--- src/rtl/alu_pkg.sv ---
`default_nettype none
// ============================================================================
// Module  : alu_pkg
// Brief   : Opcodes, FSM state encoding and helpers shared by the ALU.
// Revision: 1.0
// ============================================================================
package alu_pkg;

    localparam logic [3:0] c_op_and   = 4'd0;
    localparam logic [3:0] c_op_or    = 4'd1;
    localparam logic [3:0] c_op_xor   = 4'd2;
    localparam logic [3:0] c_op_nor   = 4'd3;
    localparam logic [3:0] c_op_add   = 4'd4;
    localparam logic [3:0] c_op_sll   = 4'd5;
    localparam logic [3:0] c_op_srl   = 4'd6;
    localparam logic [3:0] c_op_sra   = 4'd7;
    localparam logic [3:0] c_op_sub   = 4'd8;
    localparam logic [3:0] c_op_slt   = 4'd9;
    localparam logic [3:0] c_op_sltu  = 4'd10;
    localparam logic [3:0] c_op_mul   = 4'd11;
    localparam logic [3:0] c_op_mulhu = 4'd12;
    localparam logic [3:0] c_op_divu  = 4'd13;
    localparam logic [3:0] c_op_remu  = 4'd14;
    localparam logic [3:0] c_op_rsvd  = 4'd15;

    typedef enum logic [1:0] {
        ST_IDLE = 2'd0,
        ST_CALC = 2'd1,
        ST_DONE = 2'd2
    } alu_state_t;

    typedef enum logic [1:0] {
        MD_MUL   = 2'd0,
        MD_MULHU = 2'd1,
        MD_DIVU  = 2'd2,
        MD_REMU  = 2'd3
    } md_op_t;

    function automatic logic is_iter_op(input logic [3:0] fs);
        return (fs == c_op_mul) || (fs == c_op_mulhu) ||
               (fs == c_op_divu) || (fs == c_op_remu);
    endfunction

    function automatic md_op_t md_op_of(input logic [3:0] fs);
        md_op_t v_op;
        case (fs)
            c_op_mulhu: v_op = MD_MULHU;
            c_op_divu:  v_op = MD_DIVU;
            c_op_remu:  v_op = MD_REMU;
            default:    v_op = MD_MUL;
        endcase
        return v_op;
    endfunction

endpackage
`default_nettype wire

--- src/rtl/alu_muldiv_iter.sv ---
`default_nettype none
// ============================================================================
// Module  : alu_muldiv_iter
// Brief   : Radix-2 shift-add multiplier / restoring divider, WIDTH steps.
// Revision: 1.0
// ============================================================================
module alu_muldiv_iter
    import alu_pkg::*;
#(
    parameter int WIDTH = 32
) (
    input  logic             clk,
    input  logic             rst,
    input  logic             start,
    input  md_op_t           op,
    input  logic [WIDTH-1:0] a,
    input  logic [WIDTH-1:0] b,
    output logic             last,
    output logic [WIDTH-1:0] result
);

    localparam int CW = $clog2(WIDTH);
    localparam logic [CW-1:0] c_last_step = CW'(WIDTH - 1);

    // hi/lo hold {product high, product low} for MUL, {remainder, quotient} for DIV
    logic [WIDTH-1:0] r_hi;
    logic [WIDTH-1:0] r_lo;
    logic [WIDTH-1:0] r_b;
    logic [CW-1:0]    r_cnt;
    logic             r_busy;
    md_op_t           r_op;

    logic             w_is_div;
    logic [WIDTH:0]   w_add;
    logic [WIDTH:0]   w_shift;
    logic [WIDTH-1:0] w_diff;
    logic             w_fit;
    logic [WIDTH-1:0] w_hi_next;
    logic [WIDTH-1:0] w_lo_next;

    always_comb begin
        w_is_div  = (r_op == MD_DIVU) || (r_op == MD_REMU);
        w_add     = {1'b0, r_hi} + (r_lo[0] ? {1'b0, r_b} : {(WIDTH+1){1'b0}});
        w_shift   = {r_hi, r_lo[WIDTH-1]};
        w_fit     = (w_shift >= {1'b0, r_b});
        w_diff    = w_shift[WIDTH-1:0] - r_b;
        w_hi_next = w_add[WIDTH:1];
        w_lo_next = {w_add[0], r_lo[WIDTH-1:1]};
        if (w_is_div) begin
            w_hi_next = w_fit ? w_diff : w_shift[WIDTH-1:0];
            w_lo_next = {r_lo[WIDTH-2:0], w_fit};
        end
        // The top captures the value being written on the final step edge
        case (r_op)
            MD_MULHU: result = w_hi_next;
            MD_REMU:  result = w_hi_next;
            default:  result = w_lo_next;
        endcase
        last = r_busy && (r_cnt == c_last_step);
    end

    always_ff @(posedge clk) begin
        if (rst) begin
            r_hi   <= '0;
            r_lo   <= '0;
            r_b    <= '0;
            r_cnt  <= '0;
            r_busy <= 1'b0;
            r_op   <= MD_MUL;
        end else if (start) begin
            r_hi   <= '0;
            r_lo   <= a;
            r_b    <= b;
            r_cnt  <= '0;
            r_busy <= 1'b1;
            r_op   <= op;
        end else if (r_busy) begin
            r_hi <= w_hi_next;
            r_lo <= w_lo_next;
            if (last) begin
                r_busy <= 1'b0;
                r_cnt  <= '0;
            end else begin
                r_cnt <= r_cnt + 1'b1;
            end
        end
    end

endmodule
`default_nettype wire

--- src/rtl/alu_mc.sv ---
`default_nettype none
// ============================================================================
// Module  : alu_mc
// Brief   : Multi-cycle ALU: single-cycle logic/arith/shift, iterative mul/div.
// Revision: 1.0
// ============================================================================
module alu_mc
    import alu_pkg::*;
#(
    parameter int WIDTH = 32,
    parameter int SHW   = $clog2(WIDTH)
) (
    input  logic             clk,
    input  logic             rst,
    input  logic             in_valid,
    output logic             in_ready,
    input  logic [WIDTH-1:0] A,
    input  logic [WIDTH-1:0] B,
    input  logic             C0,
    input  logic [3:0]       FS,
    output logic             out_valid,
    input  logic             out_ready,
    output logic [WIDTH-1:0] F,
    output logic [3:0]       status
);

    alu_state_t       r_state;
    alu_state_t       w_state_next;
    logic [WIDTH-1:0] r_f;
    logic [3:0]       r_status;

    logic             w_start;
    logic             w_capture_alu;
    logic             w_capture_md;
    logic             w_md_last;
    logic [WIDTH-1:0] w_md_result;

    logic [WIDTH:0]   w_sum;
    logic [WIDTH:0]   w_dif;
    logic [SHW-1:0]   w_sh;
    logic [WIDTH-1:0] w_f;
    logic             w_v;
    logic             w_c;

    // Single-cycle datapath, evaluated on the live inputs at the accept edge
    always_comb begin
        w_sh  = B[SHW-1:0];
        w_sum = {1'b0, A} + {1'b0, B} + {{WIDTH{1'b0}}, C0};
        w_dif = {1'b0, A} + {1'b0, ~B} + {{WIDTH{1'b0}}, 1'b1};
        w_f   = '0;
        w_v   = 1'b0;
        w_c   = 1'b0;
        case (FS)
            c_op_and: w_f = A & B;
            c_op_or:  w_f = A | B;
            c_op_xor: w_f = A ^ B;
            c_op_nor: w_f = ~(A | B);
            c_op_add: begin
                w_f = w_sum[WIDTH-1:0];
                w_c = w_sum[WIDTH];
                w_v = (A[WIDTH-1] == B[WIDTH-1]) && (w_sum[WIDTH-1] != A[WIDTH-1]);
            end
            c_op_sll: w_f = A << w_sh;
            c_op_srl: w_f = A >> w_sh;
            c_op_sra: w_f = $signed(A) >>> w_sh;
            c_op_sub: begin
                w_f = w_dif[WIDTH-1:0];
                w_c = w_dif[WIDTH];
                w_v = (A[WIDTH-1] != B[WIDTH-1]) && (w_dif[WIDTH-1] != A[WIDTH-1]);
            end
            c_op_slt:  w_f = {{(WIDTH-1){1'b0}}, ($signed(A) < $signed(B))};
            c_op_sltu: w_f = {{(WIDTH-1){1'b0}}, (A < B)};
            default:   w_f = '0;
        endcase
    end

    always_ff @(posedge clk) begin
        if (rst) begin
            r_state <= ST_IDLE;
        end else begin
            r_state <= w_state_next;
        end
    end

    always_comb begin
        w_state_next  = r_state;
        w_start       = 1'b0;
        w_capture_alu = 1'b0;
        w_capture_md  = 1'b0;
        case (r_state)
            ST_IDLE: begin
                if (in_valid) begin
                    if (is_iter_op(FS)) begin
                        w_start      = 1'b1;
                        w_state_next = ST_CALC;
                    end else begin
                        w_capture_alu = 1'b1;
                        w_state_next  = ST_DONE;
                    end
                end
            end
            ST_CALC: begin
                if (w_md_last) begin
                    w_capture_md = 1'b1;
                    w_state_next = ST_DONE;
                end
            end
            ST_DONE: begin
                if (out_ready) begin
                    w_state_next = ST_IDLE;
                end
            end
            default: w_state_next = ST_IDLE;
        endcase
    end

    always_ff @(posedge clk) begin
        if (rst) begin
            r_f      <= '0;
            r_status <= '0;
        end else if (w_capture_alu) begin
            r_f      <= w_f;
            r_status <= {w_v, w_c, w_f[WIDTH-1], (w_f == '0)};
        end else if (w_capture_md) begin
            r_f      <= w_md_result;
            r_status <= {2'b00, w_md_result[WIDTH-1], (w_md_result == '0)};
        end
    end

    alu_muldiv_iter #(
        .WIDTH (WIDTH)
    ) u_muldiv (
        .clk    (clk),
        .rst    (rst),
        .start  (w_start),
        .op     (md_op_of(FS)),
        .a      (A),
        .b      (B),
        .last   (w_md_last),
        .result (w_md_result)
    );

    // in_ready is gated by rst so no operation is offered while reset is held
    assign in_ready  = (r_state == ST_IDLE) && !rst;
    assign out_valid = (r_state == ST_DONE);
    assign F         = r_f;
    assign status    = r_status;

endmodule
`default_nettype wire

--- config.mk ---
export PLATFORM = ihp-sg13g2
export DESIGN_NAME = alu_mc
export DESIGN_NICKNAME = d
export VERILOG_FILES = /design/src/rtl/alu_pkg.sv /design/src/rtl/alu_muldiv_iter.sv /design/src/rtl/alu_mc.sv
export SDC_FILE = /design/constraint.sdc
export NUM_CORES = 1
export LEC_CHECK = 0
export ABC_AREA = 0
export BUFFER_PORTS_ARGS = -buffer_cell sg13g2_buf_2
export CAP_MARGIN = 10
export CORE_MARGIN = 24
export CORE_UTILIZATION = 39
export CTS_CLUSTER_DIAMETER = 80
export DETAILED_ROUTE_END_ITERATION = 7
export SYNTH_ARGS = -nofsm -noshare
export SYNTH_HDL_FRONTEND = slang
export SYNTH_SLANG_ARGS = --single-unit
--- constraint.sdc ---
create_clock -name clk -period 2.8 [get_ports clk]
set_input_delay 0.42 -clock clk [delete_from_list [all_inputs] [get_ports clk]]
set_output_delay 0.42 -clock clk [all_outputs]
set_load 0.01 [all_outputs]
==> out/qor.txt, run 1 <==
RUN STATUS
-------------------------------------------------------------------------------------
Result of the run                                                        finished, violations left
Violations in the final reports                                          fanout limit, setup timing

PLACEMENT
-------------------------------------------------------------------------------------
Placed Cells incl. Taps                                                          4941
Total of buffers placed on input and output ports                                 110
DP HPWL                                                                     125000 um
Worst slack, placed                                                         -0.910 ns
Final weighted congestion in routability-driven placement                       0.595

PWR
-------------------------------------------------------------------------------------
Total Power Consumption                                                     0.00969 W
P_leak                                                                        3600 nW
Power Density                                                             173 mW/mm^2
Peak supply drop                                                              12.0 mV

TIMING
-------------------------------------------------------------------------------------
Worst-case setup margin in the final layout                                 -0.292 ns
Final period demand of the worst path                                         3.09 ns
Fin. max-slew vios                                                                  0
Maximum operating frequency                                                 0.323 GHz
Headroom to the max-slew limit                                                  0.830
Number of max-fanout violations in the final report                                 1
Setup skew after layout                                                     0.0120 ns
RSZ-0062 raised after global routing                                              yes
Ratio of final minimum period to clock period                                    1.10
Worst-margin pin slew                                                        0.426 ns
Number of endpoints failing setup at the final stage                                9
Final Hold Violating Endpoints                                                      0

ROUTING
-------------------------------------------------------------------------------------
Per-cell routed wire length                                                   29.0 um
Total number of vias                                                            32800
Metal2 Wirelength                                                            65700 um
First-pass iteration count of the detailed router                                   5
Antenna Nets Post-Route                                                             0
Remaining DRCs                                                                      0
Post-Route WL                                                               149000 um
Metal3 Routed Length                                                         66200 um
Metal4 WL post-DR                                                            16200 um
Vias per Instance                                                                6.41
Count of routing violations after the opening detailed-route iteration           2885

CELLS AND AREA
-------------------------------------------------------------------------------------
Inserted Diodes                                                                     0
Count of fill cells added during filler insertion                                6777
FF/Latch Area                                                            0.00693 mm^2
Area of the multi-input gates                                             0.0318 mm^2
Final Non-Filler Cells                                                           5121
Layout overhead on the synthesized area                                         29.3%
Share of final-layout standard cells stronger than drive strength 1            0.0926
Final net count                                                                  5183

FLOORPLANNING
-------------------------------------------------------------------------------------
Total core area                                                            0.110 mm^2
Starting Density                                                                0.395
Row Count                                                                          87
Width of the chip                                                              381 um
I/O pin count                                                                     111
Area of the die                                                            0.145 mm^2
Inserted tap cell count                                                             0
Die height                                                                     381 um

LOGIC SYNTHESIS
-------------------------------------------------------------------------------------
Most used flip-flop cell after synthesis                                 sg13g2_dfrbpq_1
Distinct cell type count after synthesis                                           34
Count of state elements after synthesis                                           141
Synthesized instance count                                                       3827
Synth Cell Area                                                           0.0433 mm^2
Sequential share of the synthesized area                                        0.160
Count of warnings emitted by yosys                                                  1
Average cell area after synthesis                                           11.3 um^2

CTS
-------------------------------------------------------------------------------------
H-tree depth                                                                        5
Num Clock Sinks                                                                   141
Clock transition at the registers of the reported paths                       0.02 ns
Num CTS Buffers                                                                    49
Worst skew pair latency                                                       0.30 ns
Maximum clock path buffer count                                                     3
TritonCTS clock tree                                                             done
Root buffer cell                                                         sg13g2_buf_16

GRT
-------------------------------------------------------------------------------------
Overall routing resource usage                                                  0.129
GRT overflow                                                                        0
Largest net degree at the start of global routing                                  17
Number of antenna violations at the first check in global routing                   1
Number of global-route vias before repair                                       30300
Wire length of the first global-routing pass                                217000 um

SETUP PATH
-------------------------------------------------------------------------------------
Critical path fanouts, max                                                          8
Critical path's most frequent cell                                       sg13g2_nand4_1
Critical Path Max Stage Delay                                                 0.21 ns
Endpoint class of the critical path                                              flop
Launching element type of the critical path                              primary input
Worst Path Required                                                           2.97 ns
Arrival @ worst endpoint                                                      3.26 ns
WS Path Type                                                             primary input to flop
Cell-by-cell trace of the critical path                                  buf_8 -> buf_8 -> buf_4 -> mux2_1 -> buf_1 -> mux2_2 -> nand2_1 -> o21ai_1 -> mux2_1 -> nand2_1 -> nand4_1 -> a221oi_1 -> buf_1 -> nor2b_2 -> and4_1 -> nand4_1 -> nor4_2 -> buf_2 -> nand4_1 -> nor4_1 -> nand4_1 -> nand3_1
Highest-delay cell along the critical path                               sg13g2_and4_1

WORST HOLD PATH
-------------------------------------------------------------------------------------
Type of the tightest min-delay check                                     flop to flop

JOB
-------------------------------------------------------------------------------------
Max-Cap Viols                                                                       0

## per-layer routing
metal | GRT usage | vias up | share of wire
Metal2 | 0.306 | 14900 | 0.44
Metal4 | 0.0135 | 61 | 0.11
Metal3 | 0.208 | 2040 | 0.45
Metal5 | 0.000871 | - | 0.0042
Metal1 | - | 15800 | -
## cell usage in the layout, fill, tap and decap left out, drive strengths merged
cell,n
buf,1677
nand2,423
nor2,411
a21oi,382
o21ai,366
mux2,144
tiehi,141
dfrbpq,141
nand3,139
inv,131
nor2b,118
xnor2,115
nand2b,113
nor3,109
a221oi,105
a22oi,92
xor2,79
and2,73
nand4,58
nor4,56
mux4,50
or2,48
a21o,48
nand3b,28
and3,24
or3,19
and4,16
or4,15
## kinds of logic after synthesis
logic type,Yosys count,share of synthesized area
AOI/OAI and AO/OA,993,0.229
xor gates and xnor gates,194,0.0650
and+or+nand+nor,1650,0.327
DFF,141,0.160
buffers and inverters,654,0.115
muxes,194,0.104
other,1,0.000168
## final timing paths
kind,from,end,slack (ns),cells past startpoint
min,status[3],status[3],0.30,2
max reg2reg,u_muldiv.r_b[0],F[30],-0.24,25
max,B[1],status[0],-0.29,22
min reg2reg,status[3],status[3],0.30,2
## worst max-delay path: cells and delay by family
family / cells / cell delay, ns
buffers and inverters: 6 / 0.60
AND/OR/NAND/NOR: 11 / 1.46
AO/OA/AOI/OAI: 2 / 0.29
multiplexers: 3 / 0.50
## registers in the layout, indices dropped and copies added (netlist names)
signal,flops
F,31
r_state,2
status,4
u_muldiv.r_b,32
u_muldiv.r_busy,1
u_muldiv.r_cnt,5
u_muldiv.r_hi,32
u_muldiv.r_lo,32
u_muldiv.r_op,2
## what timing repair did
| action | CTS | global route |
|---|---|---|
| setup endpoints to repair | 14 | 26 |
| cloned | 0 | 0 |
| hold buffers | 0 | 0 |
| setup buffers | 84 | 58 |
| gates resized for setup | 88 | 100 |
| pin swaps | 49 | 81 |
## cell type report
cell class,instances,area share
Clock inverter,13,0.00126
Multi-Input combinational cell,3031,0.568
Inverter,118,0.0115
Sequential cell,141,0.124
Tie cell,141,0.0183
Clock buffer,49,0.0397
Timing Repair Buffer,1628,0.237
## cells in the mapped netlist (50+ instances only)
library cell	count	area [um^2]
sg13g2_buf_2	88	798
sg13g2_nor3_1	109	989
sg13g2_xnor2_1	115	1670
sg13g2_mux4_1	50	1910
sg13g2_nand2b_1	113	1030
sg13g2_nand2_1	423	3070
sg13g2_nor2_1	410	2980
sg13g2_dfrbpq_1	141	6910
sg13g2_mux2_1	144	2610
sg13g2_xor2_1	79	1150
sg13g2_nand4_1	58	631
sg13g2_a221oi_1	105	1520
sg13g2_nor2b_1	118	1070
sg13g2_a21oi_1	381	3460
sg13g2_buf_1	418	3030
sg13g2_o21ai_1	366	3320
sg13g2_nor4_1	52	566
sg13g2_inv_1	118	642
sg13g2_nand3_1	139	1260
sg13g2_a22oi_1	92	998
sg13g2_and2_1	73	662
## power breakdown
| part | internal (W) | switching (W) | total [W] |
|---|---|---|---|
| clock | 0.00255 | 0.000942 | 0.00349 |
| sequential | 0.00286 | 0.0000763 | 0.00294 |
| combinational | 0.00142 | 0.00185 | 0.00326 |
## stage by stage
stage / hold slack, ns / area (um^2) / setup TNS [ns] / util
detailed placement: 0.308 / 51900 / -4.83 / 0.473
global route: 0.324 / 56000 / -3.05 / 0.511
floorplan: 0.298 / 44400 / 0 / -
finish: 0.304 / 56000 / -1.32 / 0.511
global placement: 0.317 / 51800 / -3.74 / 0.473
CTS: 0.299 / 55200 / -1.02 / 0.504
Power figures use the tool's default switching activity.
==> inputs of run 2 (changes only) <==
==> constraint.sdc (replaced) <==
create_clock -name clk -period 3.5 [get_ports clk]
set_input_delay 0.525 -clock clk [delete_from_list [all_inputs] [get_ports clk]]
set_output_delay 0.525 -clock clk [all_outputs]
set_load 0.01 [all_outputs]
==> run 2 against run 1 <==
Net effect: first-iteration DRC count fell by 15%; worst hold slack barely moved; highest routed layer unchanged; the run ends with fanout limit unresolved; sequential power fell by 20%; sequential share of layout area rose by 1.5 points; critical path type unchanged; final cell count fell by 13%.
==> out/qor.txt, run 2 (synthesized netlist as in run 1, its figures left out) <==
PWR
----------------------------------------------------------------------------------------
Power Density                                                                149 mW/mm^2   was 173 mW/mm^2
Peak supply drop                                                                 7.72 mV   was 12.0 mV
Power share of the clock group                                                     0.378   was 0.360
Part of the power in combinational logic                                           0.306   was 0.337
P_leak                                                                           3910 nW   was 3600 nW
Fraction of power spent switching nets                                             0.296   about the same
Switching pwr                                                                  0.00220 W   was 0.00286 W
Internal power                                                                 0.00523 W   was 0.00682 W
Sequential fraction of design power                                                0.316   was 0.303

CTS
----------------------------------------------------------------------------------------
H-tree depth                                                                           5   unchanged
Root buffer cell                                                            sg13g2_buf_16   unchanged
TritonCTS clock tree                                                                done   unchanged
Num Clock Sinks                                                                      141   unchanged
Maximum clock path buffer count                                                        3   unchanged
Post-CTS Hold Buffers                                                                  0   unchanged
Num CTS Buffers                                                                       49   unchanged
Worst skew pair latency                                                          0.30 ns   about the same
Clock transition at the registers of the reported paths                          0.02 ns   about the same

ROUTING
----------------------------------------------------------------------------------------
First-pass iteration count of the detailed router                                      5   unchanged
Total number of vias                                                               30200   was 32800
Vias per Instance                                                                   6.80   was 6.41
Metal2 Wirelength                                                               59700 um   was 65700 um
Metal3 Routed Length                                                            64600 um   was 66200 um
Count of routing violations after the opening detailed-route iteration              2448   was 2885
Remaining DRCs                                                                         0   unchanged
Per-cell routed wire length                                                      31.5 um   was 29.0 um
Metal4 WL post-DR                                                               14900 um   was 16200 um
Post-Route WL                                                                  140000 um   was 149000 um
Antenna Nets Post-Route                                                                0   unchanged

SETUP PATH
----------------------------------------------------------------------------------------
WS Path Type                                                                primary input to flop   unchanged
Count of buffer and inverter cells on the critical path                                8   was 6
Endpoint class of the critical path                                                 flop   unchanged
Critical path's most frequent cell                                          sg13g2_nand4_1   unchanged
Highest-delay cell along the critical path                                  sg13g2_and4_1   unchanged
Critical path fanouts, max                                                             8   unchanged
Levels on crit path                                                                   22   unchanged
Worst setup path startpoint                                                         B[1]   unchanged
Arrival @ worst endpoint                                                         3.55 ns   was 3.26 ns
Cell-by-cell trace of the critical path                                     buf_2 -> buf_4 -> buf_8 -> buf_1 -> buf_2 -> mux4_1 -> inv_1 -> a22oi_1 -> and3_1 -> nor3_1 -> and3_1 -> nand4_1 -> nor4_1 -> and4_1 -> nand4_1 -> buf_1 -> nor4_2 -> buf_2 -> nand4_1 -> nor4_2 -> nand4_1 -> nand3_1   was buf_8 -> buf_8 -> buf_4 -> mux2_1 -> buf_1 -> mux2_2 -> nand2_1 -> o21ai_1 -> mux2_1 -> nand2_1 -> nand4_1 -> a221oi_1 -> buf_1 -> nor2b_2 -> and4_1 -> nand4_1 -> nor4_2 -> buf_2 -> nand4_1 -> nor4_1 -> nand4_1 -> nand3_1
Launching element type of the critical path                                 primary input   unchanged
Depth of the worst register-to-register path                                          20   was 25
Worst Path Required                                                              3.67 ns   was 2.97 ns
Launch point of the worst reg-to-reg path                                   u_muldiv.r_hi[9]   was u_muldiv.r_b[0]
Category of cells accounting for the largest share of critical-path delay   simple AND/OR/NAND/NOR gates   unchanged
Critical Path Max Stage Delay                                                    0.21 ns   about the same

JOB
----------------------------------------------------------------------------------------
Max-Cap Viols                                                                          0   unchanged

FLOORPLANNING
----------------------------------------------------------------------------------------
Width of the chip                                                                 381 um   unchanged
Row Count                                                                             87   unchanged
Die height                                                                        381 um   unchanged
Inserted tap cell count                                                                0   unchanged
I/O pin count                                                                        111   unchanged
Starting Density                                                                   0.395   unchanged
Total core area                                                               0.110 mm^2   unchanged
Area of the die                                                               0.145 mm^2   unchanged

CELLS AND AREA
----------------------------------------------------------------------------------------
Layout overhead on the synthesized area                                            15.1%   was 29.3%
Share of final-layout standard cells stronger than drive strength 1               0.0629   was 0.0926
Final net count                                                                     4497   was 5183
Top library cells by usage in the layout, fill and taps aside               727 x sg13g2_buf_1, 422 x sg13g2_nand2_1, 410 x sg13g2_nor2_1, 381 x sg13g2_a21oi_1, 366 x sg13g2_o21ai_1   was 1291 x sg13g2_buf_1, 419 x sg13g2_nand2_1, 402 x sg13g2_nor2_1, 366 x sg13g2_o21ai_1, 360 x sg13g2_a21oi_1
FF/Latch Area                                                               0.00691 mm^2   was 0.00693 mm^2
Final Non-Filler Cells                                                              4435   was 5121
Top flop regs                                                               u_muldiv.r_b (32), u_muldiv.r_hi (32), u_muldiv.r_lo (32)   unchanged
Count of fill cells added during filler insertion                                   7104   was 6777
Commonest non-fill, non-tap cell in the layout                              sg13g2_buf_1   unchanged
Inserted Diodes                                                                        0   unchanged
Area of the multi-input gates                                                0.0315 mm^2   was 0.0318 mm^2

TIMING
----------------------------------------------------------------------------------------
Worst-case setup margin in the final layout                                     0.119 ns   was -0.292 ns
Number of max-fanout violations in the final report                                    1   unchanged
Ratio of final minimum period to clock period                                      0.966
Worst-margin pin slew                                                           0.504 ns   was 0.426 ns
Number of endpoints failing setup at the final stage                                   0   was 9
Fin. max-slew vios                                                                     0   unchanged
Final period demand of the worst path                                            3.38 ns
Final Hold Violating Endpoints                                                         0   unchanged
Post-Route Setup TNS                                                                0 ns   was -1.32 ns
Headroom to the max-slew limit                                                     0.799   was 0.830
Setup skew after layout                                                       0.00718 ns   was 0.0120 ns
Maximum operating frequency                                                    0.296 GHz

WORST HOLD PATH
----------------------------------------------------------------------------------------
Hold Crit Depth                                                                        1   was 2
Type of the tightest min-delay check                                        flop to flop   unchanged
Hold path startpoint                                                          r_state[1]   was status[3]

PLACEMENT
----------------------------------------------------------------------------------------
Total of buffers placed on input and output ports                                    110   unchanged
Worst slack, placed                                                            -0.248 ns   was -0.910 ns
Final weighted congestion in routability-driven placement                          0.651   was 0.595
Placed Cells incl. Taps                                                             4366   was 4941
DP HPWL                                                                        118000 um   was 125000 um

GRT
----------------------------------------------------------------------------------------
Number of antenna violations at the first check in global routing                      0   was 1
Wire length of the first global-routing pass                                   206000 um   was 217000 um
GRT overflow                                                                           0   unchanged
Largest net degree at the start of global routing                                     17   unchanged
Number of global-route vias before repair                                          28600   was 30300
Overall routing resource usage                                                     0.122   was 0.129

RUN STATUS
----------------------------------------------------------------------------------------
Result of the run                                                           finished, violations left   unchanged
Violations in the final reports                                             fanout limit   was fanout limit, setup timing

==> run 2: cell types whose count changed in the layout (fill, tap and decap cells not counted), moves of 11 or more <==
cell	before	now
sg13g2_a21oi_1	360	381
sg13g2_a21oi_2	22	1
sg13g2_buf_1	1291	727
sg13g2_buf_2	261	188
sg13g2_buf_4	33	11
sg13g2_buf_8	41	16
sg13g2_nor4_1	37	48
sg13g2_nor4_2	19	8
==> run 2: worst reg2reg max path: stages, from the launching register on <==
cell,delay [ns]
sg13g2_dfrbpq_1,0.18
sg13g2_buf_1,0.11
sg13g2_buf_1,0.20
sg13g2_a22oi_1,0.14
sg13g2_nor3_1,0.16
sg13g2_o21ai_1,0.09
sg13g2_a21oi_1,0.20
sg13g2_nand4_1,0.15
sg13g2_buf_2,0.12
sg13g2_buf_1,0.10
sg13g2_nand4_1,0.07
sg13g2_a22oi_1,0.13
sg13g2_nand4_1,0.09
sg13g2_nand4_1,0.19
sg13g2_xnor2_1,0.18
sg13g2_mux4_1,0.24
sg13g2_or4_1,0.19
sg13g2_nor4_1,0.19
sg13g2_and3_2,0.22
sg13g2_nand4_1,0.16
sg13g2_nand3_1,0.09
==> run 2: layer usage <==
| layer | GRT usage | vias to the layer above | part of all wire |
|---|---|---|---|
| Metal5 | 0.000753 | - | 0.0040 |
| Metal4 | 0.0138 | 62 | 0.11 |
| Metal3 | 0.203 | 1814 | 0.46 |
| Metal2 | 0.280 | 13900 | 0.43 |
| Metal1 | - | 14400 | - |
==> run 2: final timing paths <==
| check | slack, ns | end |
|---|---|---|
| max reg2reg | 0.19 | status[0] |
| min reg2reg | 0.30 | r_state[0] |
| max | 0.12 | status[0] |
| min | 0.30 | r_state[0] |
==> run 2: power by group through the flow <==
stage | Clock, W | Combinational (W) | Sequential [W]
4_1_cts | 0.00281 | 0.00221 | 0.00235
2_1_floorplan | 0 | 0.00150 | 0.00232
3_3_place_gp | 0 | 0.00219 | 0.00237
3_5_place_dp | 0 | 0.00220 | 0.00237
5_1_grt | 0.00289 | 0.00246 | 0.00236
6_report | 0.00281 | 0.00228 | 0.00235
==> run 2: cell type report <==
class | count | share of cell area
clock buffer | 49 | 0.0446
clock inverter | 13 | 0.00142
timing repair buffer | 942 | 0.151
inverter | 118 | 0.0129
multi-input combinational | 3031 | 0.631
sequential | 141 | 0.139
tie | 141 | 0.0205
==> run 2: stage by stage <==
step | hold slack, ns | util | instance area (um^2) | power [W]
floorplan | 0.298 | - | 44300 | 0.00383
global placement | 0.290 | 0.433 | 47400 | 0.00455
detailed placement | 0.296 | 0.433 | 47400 | 0.00456
CTS | 0.304 | 0.454 | 49700 | 0.00737
global route | 0.328 | 0.455 | 49800 | 0.00771
finish | 0.304 | 0.455 | 49800 | 0.00744
==> run 2: timing repair <==
action                     4_1_cts  5_1_grt
setup endpoints to repair        0        2
setup buffers                    0        7
resized for setup                0       15
==> inputs of run 3 (changes only) <==
--- a/config.mk
+++ b/config.mk
@@ -12,6 +12,7 @@
 export CORE_UTILIZATION = 39
 export CTS_CLUSTER_DIAMETER = 80
 export DETAILED_ROUTE_END_ITERATION = 7
+export SLEW_MARGIN = 20
 export SYNTH_ARGS = -nofsm -noshare
 export SYNTH_HDL_FRONTEND = slang
 export SYNTH_SLANG_ARGS = --single-unit
==> constraint.sdc (replaced) <==
create_clock -name clk -period 3.5 [get_ports clk]
set_input_delay 0.175 -clock clk [delete_from_list [all_inputs] [get_ports clk]]
set_output_delay 0.175 -clock clk [all_outputs]
set_load 0.01 [all_outputs]
==> run 3 against run 2 <==
Net effect: the run still ends with fanout limit unresolved; utilization decreased by 2.2 points; wire length shrank 2.9%; setup slack better by 0.042 ns; die area did not move; register-to-register slack gained 0.06 ns; worst hold slack worse by 0.20 ns; critical path depth shrank 1; final cell count shrank 6.2%.
==> out/qor.txt, run 3 (synthesized netlist as in run 1, its figures left out) <==
RUN STATUS
-------------------------------------------------------------------------------------
Violations in the final reports                                          fanout limit   unchanged
Result of the run                                                        finished, violations left   unchanged

ROUTING
-------------------------------------------------------------------------------------
Remaining DRCs                                                                      0   unchanged
First-pass iteration count of the detailed router                                   5   unchanged
Antenna Nets Post-Route                                                             0   unchanged
Count of routing violations after the opening detailed-route iteration           2450   was 2448
Post-Route WL                                                               136000 um   was 140000 um
Vias per Instance                                                                6.98   was 6.80
Per-cell routed wire length                                                   32.6 um   was 31.5 um
Total number of vias                                                            29000   was 30200

JOB
-------------------------------------------------------------------------------------
Max-Cap Viols                                                                       0   unchanged

PWR
-------------------------------------------------------------------------------------
Total Power Consumption                                                     0.00730 W   was 0.00744 W
Internal power                                                              0.00515 W   was 0.00523 W
Peak supply drop                                                              8.23 mV   was 7.72 mV
P_leak                                                                        4030 nW   was 3910 nW
Part of the power in combinational logic                                        0.293   was 0.306
Switching pwr                                                               0.00215 W   was 0.00220 W
Power Density                                                             154 mW/mm^2   was 149 mW/mm^2
Fraction of power spent switching nets                                          0.294   was 0.296
Sequential fraction of design power                                             0.322   was 0.316
Power share of the clock group                                                  0.384   was 0.378

SETUP PATH
-------------------------------------------------------------------------------------
Endpoint class of the critical path                                              flop   unchanged
Launching element type of the critical path                              primary input   unchanged
Worst Path Required                                                           3.67 ns   about the same
Critical path fanouts, max                                                          7   was 8
Arrival @ worst endpoint                                                      3.51 ns   was 3.55 ns
WS Path Type                                                             primary input to flop   unchanged

CELLS AND AREA
-------------------------------------------------------------------------------------
Top flop regs                                                            u_muldiv.r_b (32), u_muldiv.r_hi (32), u_muldiv.r_lo (32)   unchanged
Core Util, Final                                                                0.433   was 0.455
Commonest non-fill, non-tap cell in the layout                           sg13g2_buf_1   unchanged
Count of fill cells added during filler insertion                                7154   was 7104
Inserted Diodes                                                                     0   unchanged
Final Cell Area                                                           0.0475 mm^2   was 0.0498 mm^2
Share of final-layout standard cells stronger than drive strength 1            0.0495   was 0.0629
Final net count                                                                  4223   was 4497
Top library cells by usage in the layout, fill and taps aside            517 x sg13g2_buf_1, 423 x sg13g2_nand2_1, 410 x sg13g2_nor2_1, 381 x sg13g2_a21oi_1, 366 x sg13g2_o21ai_1   was 727 x sg13g2_buf_1, 422 x sg13g2_nand2_1, 410 x sg13g2_nor2_1, 381 x sg13g2_a21oi_1, 366 x sg13g2_o21ai_1
Layout overhead on the synthesized area                                         9.69%   was 15.1%

FLOORPLANNING
-------------------------------------------------------------------------------------
Width of the chip                                                              381 um   unchanged
Inserted tap cell count                                                             0   unchanged
I/O pin count                                                                     111   unchanged
Row Count                                                                          87   unchanged
Starting Density                                                                0.395   unchanged
Die height                                                                     381 um   unchanged
Total core area                                                            0.110 mm^2   unchanged
Area of the die                                                            0.145 mm^2   unchanged

CTS
-------------------------------------------------------------------------------------
H-tree depth                                                                        5   unchanged
Num Clock Sinks                                                                   141   unchanged
Worst skew pair latency                                                       0.30 ns   about the same
Clock transition at the registers of the reported paths                       0.02 ns   about the same
Number of cells upsized or downsized after cts                                      0   unchanged
Post-CTS Hold Buffers                                                               0   unchanged
Maximum clock path buffer count                                                     3   unchanged
TritonCTS clock tree                                                             done   unchanged
Root buffer cell                                                         sg13g2_buf_16   unchanged
Num CTS Buffers                                                                    49   unchanged
Post-CTS Setup Repair Bufs                                                          0   unchanged

TIMING
-------------------------------------------------------------------------------------
Worst-case setup margin in the final layout                                  0.161 ns   was 0.119 ns
Headroom to the max-slew limit                                                  0.801   was 0.799
Number of endpoints failing setup at the final stage                                0   unchanged
Number of max-fanout violations in the final report                                 1   unchanged
Worst hold slack                                                             0.100 ns   was 0.304 ns
Final Hold Violating Endpoints                                                      0   unchanged
Setup skew after layout                                                     0.0110 ns   was 0.00718 ns
RSZ-0062 raised after global routing                                               no
Ratio of final minimum period to clock period                                   0.954   was 0.966
Worst-margin pin slew                                                        0.500 ns   was 0.504 ns
Fin. max-slew vios                                                                  0   unchanged
Maximum operating frequency                                                 0.299 GHz   was 0.296 GHz
Final period demand of the worst path                                         3.34 ns   was 3.38 ns

GRT
-------------------------------------------------------------------------------------
Largest net degree at the start of global routing                                  17   unchanged
Number of global-route vias before repair                                       27300   was 28600
Overall routing resource usage                                                  0.118   was 0.122
Wire length of the first global-routing pass                                199000 um   was 206000 um
Number of antenna violations at the first check in global routing                   0   unchanged
GRT overflow                                                                        0   unchanged

WORST HOLD PATH
-------------------------------------------------------------------------------------
Type of the tightest min-delay check                                     primary input to flop   was flop to flop

PLACEMENT
-------------------------------------------------------------------------------------
DP HPWL                                                                     114000 um   was 118000 um
Total of buffers placed on input and output ports                                 110   unchanged
Worst slack, placed                                                        -0.0333 ns   was -0.248 ns
Cell area after placement                                                 0.0452 mm^2   was 0.0474 mm^2
Final weighted congestion in routability-driven placement                       0.600   was 0.651

[run 3: power groups by stage]
stage	registers [W]	clock network, W	logic, W
5_1_grt	0.00236	0.00290	0.00231
6_report	0.00235	0.00281	0.00214
3_5_place_dp	0.00237	0	0.00208
2_1_floorplan	0.00232	0	0.00150
3_3_place_gp	0.00237	0	0.00207
4_1_cts	0.00235	0.00281	0.00209
[run 3: critical path: stages]
cell,delay (ns)
sg13g2_buf_2,0.09
sg13g2_buf_1,0.15
sg13g2_buf_4,0.15
sg13g2_buf_1,0.15
sg13g2_buf_1,0.16
sg13g2_mux4_1,0.19
sg13g2_inv_1,0.06
sg13g2_a21oi_1,0.12
sg13g2_a21oi_1,0.14
sg13g2_or4_1,0.14
sg13g2_nand4_1,0.22
sg13g2_a221oi_1,0.31
sg13g2_nor2b_1,0.18
sg13g2_and4_1,0.21
sg13g2_nand4_1,0.20
sg13g2_nor4_1,0.17
sg13g2_buf_1,0.12
sg13g2_nand4_1,0.12
sg13g2_nor4_1,0.18
sg13g2_nand4_1,0.19
sg13g2_nand3_1,0.07
[run 3: metrics by stage]
stage	instances	TNS, ns
final	4161	0
after global routing	4161	0
after CTS	4161	0
after detailed placement	4099	-0.0333
after global placement	4099	-0.0124
after floorplan	3967	0
[run 3: final timing paths]
check | startpoint | end | slack, ns | cells after the start
setup reg to reg | u_muldiv.r_hi[3] | status[0] | 0.25 | 17
setup / recovery | B[1] | status[0] | 0.16 | 21
hold reg to reg | status[3] | status[3] | 0.31 | 2
hold / removal | B[31] | u_muldiv.r_b[31] | 0.10 | 3
[run 3: per-layer routing]
metal / GRT usage / share of wire / wire [um]
Metal2: 0.273 / 0.44 / 60100
Metal3: 0.198 / 0.46 / 62700
Metal4: 0.00943 / 0.088 / 11900
Metal5: 0.00167 / 0.0073 / 992
[run 3: layout make-up]
type	count	area (um^2)	area share
Clock inverter	13	70.8	0.00149
Timing Repair Buffer	668	5220	0.110
Tie cell	141	1020	0.0215
Clock buffer	49	2220	0.0468
Multi-Input combinational cell	3031	31400	0.661
Inverter	118	642	0.0135
Sequential cell	141	6910	0.145
